--- src/rtl/fetch_stage.sv ---
// Instruction-fetch stage: drives the ROM address from the PC, captures the returned
// word into opcode/operand, hands it to the decoder and pulses the PC increment/load.
module fetch_stage #(
    parameter int unsigned ADDR_W = 12,
    parameter int unsigned DATA_W = 8,
    parameter int unsigned OPC_W  = 4,
    parameter int unsigned CNT_W  = 16
) (
    input  logic                clk,
    input  logic                reset,
    input  logic                enable,
    input  logic [ADDR_W-1:0]   pc_in,
    output logic                pc_en,
    output logic                pc_load,
    output logic [ADDR_W-1:0]   pc_bload,
    output logic [ADDR_W-1:0]   rom_addr,
    input  logic [DATA_W-1:0]   rom_data,
    output logic [OPC_W-1:0]    instr,
    output logic [DATA_W-OPC_W-1:0] oprnd,
    output logic                instr_valid,
    input  logic                instr_ack,
    input  logic                jump_req,
    input  logic [ADDR_W-1:0]   jump_addr,
    output logic [CNT_W-1:0]    fetch_count
);

    typedef enum logic [2:0] {
        IDLE,
        ADDR,
        CAPT,
        VALID,
        LOAD
    } state_e;

    state_e                   state_q, state_d;
    logic                     pc_en_q;
    logic                     pc_load_q;
    logic [ADDR_W-1:0]        pc_bload_q;
    logic [OPC_W-1:0]         instr_q;
    logic [DATA_W-OPC_W-1:0]  oprnd_q;
    logic                     valid_q;
    logic [CNT_W-1:0]         count_q;
    logic                     jump_take;

    assign rom_addr = pc_in;

    // A redirect is honoured in ADDR, CAPT and VALID; it outranks the decoder ack.
    assign jump_take = jump_req && (state_q != IDLE) && (state_q != LOAD);

    always_comb begin
        state_d = state_q;
        if (jump_take) begin
            state_d = LOAD;
        end else begin
            case (state_q)
                IDLE:    if (enable) state_d = ADDR;
                ADDR:    state_d = CAPT;
                CAPT:    state_d = VALID;
                VALID:   if (instr_ack) state_d = enable ? ADDR : IDLE;
                LOAD:    state_d = ADDR;
                default: state_d = IDLE;
            endcase
        end
    end

    // Strobes are registered from the next state so each lines up with its state cycle.
    always_ff @(posedge clk or negedge reset) begin
        if (!reset) begin
            state_q    <= IDLE;
            pc_en_q    <= 1'b0;
            pc_load_q  <= 1'b0;
            pc_bload_q <= '0;
            instr_q    <= '0;
            oprnd_q    <= '0;
            valid_q    <= 1'b0;
            count_q    <= '0;
        end else begin
            state_q   <= state_d;
            pc_en_q   <= (state_d == CAPT);
            pc_load_q <= (state_d == LOAD);
            valid_q   <= (state_d == VALID);
            if (jump_take) begin
                pc_bload_q <= jump_addr;
            end
            if (state_q == CAPT) begin
                instr_q <= rom_data[DATA_W-1:DATA_W-OPC_W];
                oprnd_q <= rom_data[DATA_W-OPC_W-1:0];
                count_q <= count_q + CNT_W'(1);
            end
        end
    end

    assign pc_en       = pc_en_q;
    assign pc_load     = pc_load_q;
    assign pc_bload    = pc_bload_q;
    assign instr       = instr_q;
    assign oprnd       = oprnd_q;
    assign instr_valid = valid_q;
    assign fetch_count = count_q;

endmodule
--- config.mk ---
export PLATFORM = asap7
export DESIGN_NAME = fetch_stage
export DESIGN_NICKNAME = d
export VERILOG_FILES = /design/src/rtl/fetch_stage.sv
export SDC_FILE = /design/constraint.sdc
export NUM_CORES = 1
export LEC_CHECK = 0
export ABC_AREA = 1
export BUFFER_PORTS_ARGS = -buffer_cell BUFx2_ASAP7_75t_R
export CORE_AREA = 2.5 2.5 13 13.2
export CORNER = BC
export CTS_BUF_LIST = BUFx2_ASAP7_75t_R
export CTS_CLUSTER_DIAMETER = 20
export DETAILED_ROUTE_END_ITERATION = 12
export DIE_AREA = 0 0 15.5 15.7
export GPL_ROUTABILITY_DRIVEN = 0
export PLACE_DENSITY = 0.62
export RECOVER_POWER = 25
export SLEW_MARGIN = 30
export SYNTH_ARGS = -nofsm -noshare
export SYNTH_HDL_FRONTEND = slang
export SYNTH_SLANG_ARGS = --single-unit
--- constraint.sdc ---
# times in ps, capacitances in fF
create_clock -name clk -period 190 [get_ports clk]
set_input_delay 38 -clock clk [delete_from_list [all_inputs] [get_ports clk]]
set_output_delay 38 -clock clk [all_outputs]
set_load 5 [all_outputs]
==> results.cfg, run 1 <==
[run_status]
outcome = finished clean

[clock_tree]
setup_buffers_after_cts = 0
cts_hold_buffers = 0
cts-htree-levels = 2
postCtsResizedCells = 0
max-clock-path-buffers = 2
clk_pin_slew_worst_paths_ps = 27
clkLatencyLatePin_ps = 39
clock_tree_from_tritoncts = built
clock_sinks = 41
cts_root_buf = BUFx2_ASAP7_75t_R
numCtsBuffers = 5

[drt]
first_iter_violations = 29
avgRoutedWirePerCell_um = 1.699
drt_wl_total_um = 683
drt_pass1_iterations = 2
vias = 2134
drc = 0
avgViaCountPerCell = 5.308
ant_nets = 0

[setup_path]
capture_point_of_the_worst_reg_to_reg_path = fetch_count[1]$_DFFE_PN0P_
crit_path_max_incr_delay_ps = 53
crit_slowest_cell = DFFASRHQNx1_ASAP7_75t_R
ff2ff_path_depth = 4
worst_ep_required_time_ps = 152
setup.worst_path.class = reg -> out
setup.worst_path.end_class = output port
worstPathArrival_ps = 141
largest_fanout_of_any_net_on_the_critical_path = 4
timing.critical_path.cells = BUFx3 > INVx1 > BUFx2
critical_path.startpoint_type = flop
timing.reg2reg.setup_slack_ps = 24
crit-reg2reg-launch = pc_load$_DFF_PN0_

[global_route]
groute.usage.overall_pct = 3.502
grt_max_degree = 42
grt_pass1_wl_mm = 1.092
first_global_vias = 2056
grt_ovf = 0

[layout]
fin_nets = 362
finalCoreUtilization_pct = 37.54
nFillCells = 556
syn2layout_area_growth_pct = 25.94
antenna_cells = 0
final_common_cell = BUFx2_ASAP7_75t_R
layout_common_cells = 71 x BUFx2_ASAP7_75t_R, 43 x INVx1_ASAP7_75t_R, 41 x DFFASRHQNx1_ASAP7_75t_R, 41 x TIEHIx1_ASAP7_75t_R, 22 x AO21x1_ASAP7_75t_R
fraction_of_final_layout_cells_sized_beyond_drive_strength_1_pct = 34.97

[synth]
synthTopCellsByArea = DFFASRHQNx1_ASAP7_75t_R 49%, AO21x1_ASAP7_75t_R 6.0%, INVx1_ASAP7_75t_R 5.9%, NOR2x1_ASAP7_75t_R 5.5%, AND2x2_ASAP7_75t_R 3.8%
share_of_the_synthesized_area_in_the_top_cell_type_pct = 48.76
postSynthAreaPerCell_sq_um = 0.1410
ys_types = 26
synth_seq_cells = 41
yosysWarnings = 1
yosys.area.top_type = DFFASRHQNx1_ASAP7_75t_R
synth_sequential_area_ratio_pct = 48.76
synth_cells = 226
syn-cell-area_sq_um = 31.87

[min_path]
worst_hold_startpoint = rom_data[3]
whs_endpoint = oprnd[3]$_DFFE_PN0P_
timing.hold.worst.class = in -> reg
worstHoldPathCells = 2

[floorplanning]
ios = 88
floorplan.die.height_um = 15.70
floorplan.initialDensity_pct = 29.81
design.die.area_sq_um = 243.4
placementRows = 38
core_region_area_sq_um = 106.9
chipWidth_um = 15.50

[pwr]
vdd_ir_drop_max_mv = 10.75
totalPowerFinal_w = 0.001341
p_leak_nw = 17.69
power_per_cell_area_mw_per_mm2 = 33400

[place]
io_buffer_count = 63
detailed_place_hpwl_um = 564.7

[timing]
hold_violations = 0
tightest_slew_ps = 147.9
maxClockFrequency_ghz = 5.574
final.setup_skew_ps = 3.500
timing.setup.tns_ps = 0
setup_violations = 0
min_period_over_period_pct = 94.42
period_needed_ps = 179.4
finalMaxSlewViolations = 0
rsz0062_at_grt = false
max-slew-margin-rel_pct = 53.79

[flow_run]
drv.max_cap_violation_count = 0
==> cell families (layout without fill, tap and decap cells) <==
family / after synthesis / after routing / share of synthesized area [%]
AND/OR/NAND/NOR: 79 / 79 / 26.35
buffers and inverters: 66 / 126 / 11.48
AO/OA/AOI/OAI: 32 / 32 / 9.698
other: 1 / 41 / 0.1372
XOR/XNOR: 7 / 7 / 3.568
flip-flops: 41 / 41 / 48.76
==> layout make-up <==
class,instances,area (sq um),area share [%]
clock buffer,8,0.5832,1.453
tap,76,2.216,5.521
multi-input combinational,118,12.63,31.46
tie,41,1.793,4.468
inverter,49,2.260,5.630
sequential,41,15.54,38.72
timing repair buffer,69,5.118,12.75
==> critical path, delay by kind of cell (launching register included) <==
kind	cells	cell delay, ps
DFF	1	53
buffers and inverters	3	48
==> Yosys cell counts <==
cell type / count
OR4x1_ASAP7_75t_R: 1
AO21x1_ASAP7_75t_R: 22
OAI22x1_ASAP7_75t_R: 1
XOR2x1_ASAP7_75t_R: 1
NAND2x2_ASAP7_75t_R: 2
NOR2x2_ASAP7_75t_R: 4
NOR2x1_ASAP7_75t_R: 20
AND2x2_ASAP7_75t_R: 14
NOR3x1_ASAP7_75t_R: 5
NAND2x1_ASAP7_75t_R: 12
BUFx2_ASAP7_75t_R: 14
INVx2_ASAP7_75t_R: 5
NAND3x2_ASAP7_75t_R: 2
OAI21x1_ASAP7_75t_R: 1
DFFASRHQNx1_ASAP7_75t_R: 41
AOI21x1_ASAP7_75t_R: 6
TIEHIx1_ASAP7_75t_R: 1
INVx4_ASAP7_75t_R: 1
NAND3x1_ASAP7_75t_R: 4
AND3x1_ASAP7_75t_R: 14
BUFx6f_ASAP7_75t_R: 2
INVx1_ASAP7_75t_R: 43
XOR2x2_ASAP7_75t_R: 6
OA21x2_ASAP7_75t_R: 2
AND2x4_ASAP7_75t_R: 1
BUFx3_ASAP7_75t_R: 1
==> worst max path at each step <==
stage | startpoint | to
2_1_floorplan | state_q[0]$_DFF_PN0_ | fetch_count[5]$_DFFE_PN0P_
3_3_place_gp | pc_load$_DFF_PN0_ | fetch_count[1]$_DFFE_PN0P_
3_5_place_dp | pc_load$_DFF_PN0_ | fetch_count[1]$_DFFE_PN0P_
4_1_cts | fetch_count[0]$_DFFE_PN0P_ | fetch_count[0]
5_1_grt | fetch_count[0]$_DFFE_PN0P_ | fetch_count[0]
6_report | fetch_count[0]$_DFFE_PN0P_ | fetch_count[0]
==> metal layers <==
metal | GRT usage, % | share of wire [%] | vias up | wire [um]
M1 | - | - | 824 | -
M2 | 7.136 | 39 | 1130 | 264
M3 | 6.021 | 41 | 119 | 278
M4 | 2.610 | 13 | 55 | 92
M5 | 1.525 | 6.9 | 6 | 47
M6 | 0.07364 | 0 | 0 | 0
M7 | 0 | 0 | - | 0
==> report_power, final <==
| part | switching, W | internal [W] |
|---|---|---|
| Sequential | 0.0000574 | 0.000423 |
| Combinational | 0.000422 | 0.000281 |
| Clock | 0.000102 | 0.0000556 |
==> sequential cells by signal (all words and copies together) (netlist names) <==
| register | flops |
|---|---|
| pc_bload | 12 |
| pc_en | 1 |
| instr_valid | 1 |
| state_q | 2 |
| oprnd | 4 |
| pc_load | 1 |
| instr | 4 |
| fetch_count | 16 |
==> per-stage QoR <==
step	worst slack (ps)	hold slack [ps]	cells	instance area (sq um)
6_report	10.59	8.201	402	40.14
5_1_grt	3.500	5.231	402	40.14
4_1_cts	8.696	7.086	402	40.14
3_5_place_dp	28.02	42.96	394	39.56
3_3_place_gp	30.42	42.68	394	39.56
2_1_floorplan	20.00	21.10	266	33.62
(Power assumes the default switching activity.)
==> run 2: changes to the inputs <==
CORE_AREA = 1 1 11.5 11.7   (was 2.5 2.5 13 13.2)
DIE_AREA = 0 0 12.5 12.7   (was 0 0 15.5 15.7)
REMOVE_ABC_BUFFERS = 1   (was default)
==> run 2 against run 1 <==
Core utilization shrank 1.1 points. Hold slack gained 0.77 ps. Critical path depth is the same. Sequential power is essentially flat. Maximum frequency grew 0.83%. Setup slack gained 1.5 ps. Non-clock buffer count shrank 1. Cell area shrank 0.47%. Critical path type unchanged. Largest power group unchanged. Global-route usage grew 1.4 points.
==> results.cfg, run 2 (synthesis results as in run 1) <==
[layout]
syn2layout_area_growth_pct = 25.34
layout_common_cells = 68 x BUFx2_ASAP7_75t_R, 43 x INVx1_ASAP7_75t_R, 41 x DFFASRHQNx1_ASAP7_75t_R, 41 x TIEHIx1_ASAP7_75t_R, 22 x AO21x1_ASAP7_75t_R
final_common_cell = BUFx2_ASAP7_75t_R
largest_register_ff_count = 16
layoutNonFillerInstCount = 401
fraction_of_final_layout_cells_sized_beyond_drive_strength_1_pct = 34.37
fin_nets = 361
antenna_cells = 0

[clock_tree]
cts-htree-levels = 2
clock_tree_from_tritoncts = built
clkLatencyLatePin_ps = 39
numCtsBuffers = 5
max-clock-path-buffers = 2
setup_buffers_after_cts = 0
cts_root_buf = BUFx2_ASAP7_75t_R
clk_pin_slew_worst_paths_ps = 26
clock_sinks = 41
postCtsResizedCells = 0
cts_hold_buffers = 0

[drt]
avgRoutedWirePerCell_um = 1.539
drt_pass1_iterations = 2
vias = 2106
first_iter_violations = 45
route.m4.wl_um = 86
ant_nets = 0
drt_wl_total_um = 617
avgViaCountPerCell = 5.252
routed_length_on_m3_um = 268
drc = 0
m2_wirelength_um = 220

[place]
detailed_place_hpwl_um = 478.1
io_buffer_count = 63
pre_cts_slack_ps = 17.12
dpl.cell_count = 395

[setup_path]
setup.worst_path.end_class = output port
largest_fanout_of_any_net_on_the_critical_path = 4
setup.worst_path.class = reg -> out
timing.critical_path.cells = BUFx3 > INVx1 > BUFx2
worst_ep_required_time_ps = 152
crit_path_max_incr_delay_ps = 53
critical_path.startpoint_type = flop
worstPathArrival_ps = 140
crit_slowest_cell = DFFASRHQNx1_ASAP7_75t_R

[timing]
tightest_slew_ps = 139.0
setup_violations = 0
rsz0062_at_grt = false
hold_violations = 0
final.setup.worst_slack_ps = 12.08
maxClockFrequency_ghz = 5.620
finalMaxSlewViolations = 0
min_period_over_period_pct = 93.64
period_needed_ps = 177.9
max-slew-margin-rel_pct = 56.55
final.setup_skew_ps = 3.871

[global_route]
first_global_vias = 2099
groute.usage.overall_pct = 4.912
grt_max_degree = 42
grt_ovf = 0
grt_pass1_wl_um = 976

[min_path]
timing.hold.worst.class = in -> reg

[floorplanning]
floorplan.die.height_um = 12.70
floorplan.initialDensity_pct = 29.04
ios = 88
placementRows = 39
design.die.area_sq_um = 158.8
chipWidth_um = 12.50
core_region_area_sq_um = 109.7

[flow_run]
drv.max_cap_violation_count = 0

[pwr]
power_per_cell_area_mw_per_mm2 = 32790
vdd_ir_drop_max_mv = 7.568
p_leak_nw = 17.48

[run_status]
outcome = finished clean
run 2: power breakdown:
group	leakage [nW]	total (W)	switching (W)	internal, W
clock	0.250	0.000138	0.000100	0.0000376
sequential	4.46	0.000483	0.0000604	0.000423
combinational	12.8	0.000689	0.000412	0.000278
run 2: cell type report:
class	count	area [sq um]
tap	78	2.274
multi-input combinational	118	12.63
tie	41	1.793
inverter	49	2.260
clock buffer	5	0.3645
timing repair buffer	68	5.030
clock inverter	1	0.05832
sequential	41	15.54
fill	568	69.79
run 2: path summary, 6_finish.rpt:
| kind | cells past startpoint | to | slack [ps] | start |
|---|---|---|---|---|
| max | 3 | fetch_count[0] | 12 | fetch_count[0]$_DFFE_PN0P_ |
| min | 2 | instr[1]$_DFFE_PN0P_ | 9 | rom_data[5] |
| max reg2reg | 5 | fetch_count[5]$_DFFE_PN0P_ | 12 | state_q[1]$_DFF_PN0_ |
| min reg2reg | 1 | fetch_count[3]$_DFFE_PN0P_ | 43 | fetch_count[3]$_DFFE_PN0P_ |
| max in group asynchronous | 1 | pc_bload[10]$_DFFE_PN0P_ | 142 | reset |
| min in group asynchronous | 1 | fetch_count[9]$_DFFE_PN0P_ | 19 | reset |
run 2: routing by layer:
metal | global-route usage (%) | up-vias | share of wire [%]
M4 | 3.335 | 51 | 14
M7 | 0 | - | 0
M3 | 8.862 | 121 | 43
M1 | - | 820 | -
M5 | 1.777 | 12 | 5.7
M2 | 10.08 | 1102 | 36
M6 | 0.6525 | 0 | 0.97
run 2: critical path: cells and delay by family, from the launching register on:
| family | cells | cell delay (ps) |
|---|---|---|
| buffers and inverters | 3 | 47 |
| flip-flops | 1 | 53 |
run 2: per-stage QoR:
step	power, W	hold slack, ps	setup TNS (ps)	util [%]	instance area, sq um
6_report	0.001310	8.969	0	36.40	39.95
5_1_grt	0.001367	5.704	0	36.40	39.95
4_1_cts	0.001327	7.344	0	36.40	39.95
3_5_place_dp	0.001190	43.39	0	36.02	39.53
3_3_place_gp	0.001187	43.03	0	36.02	39.53
2_1_floorplan	0.0009915	21.10	-10.80	-	32.22
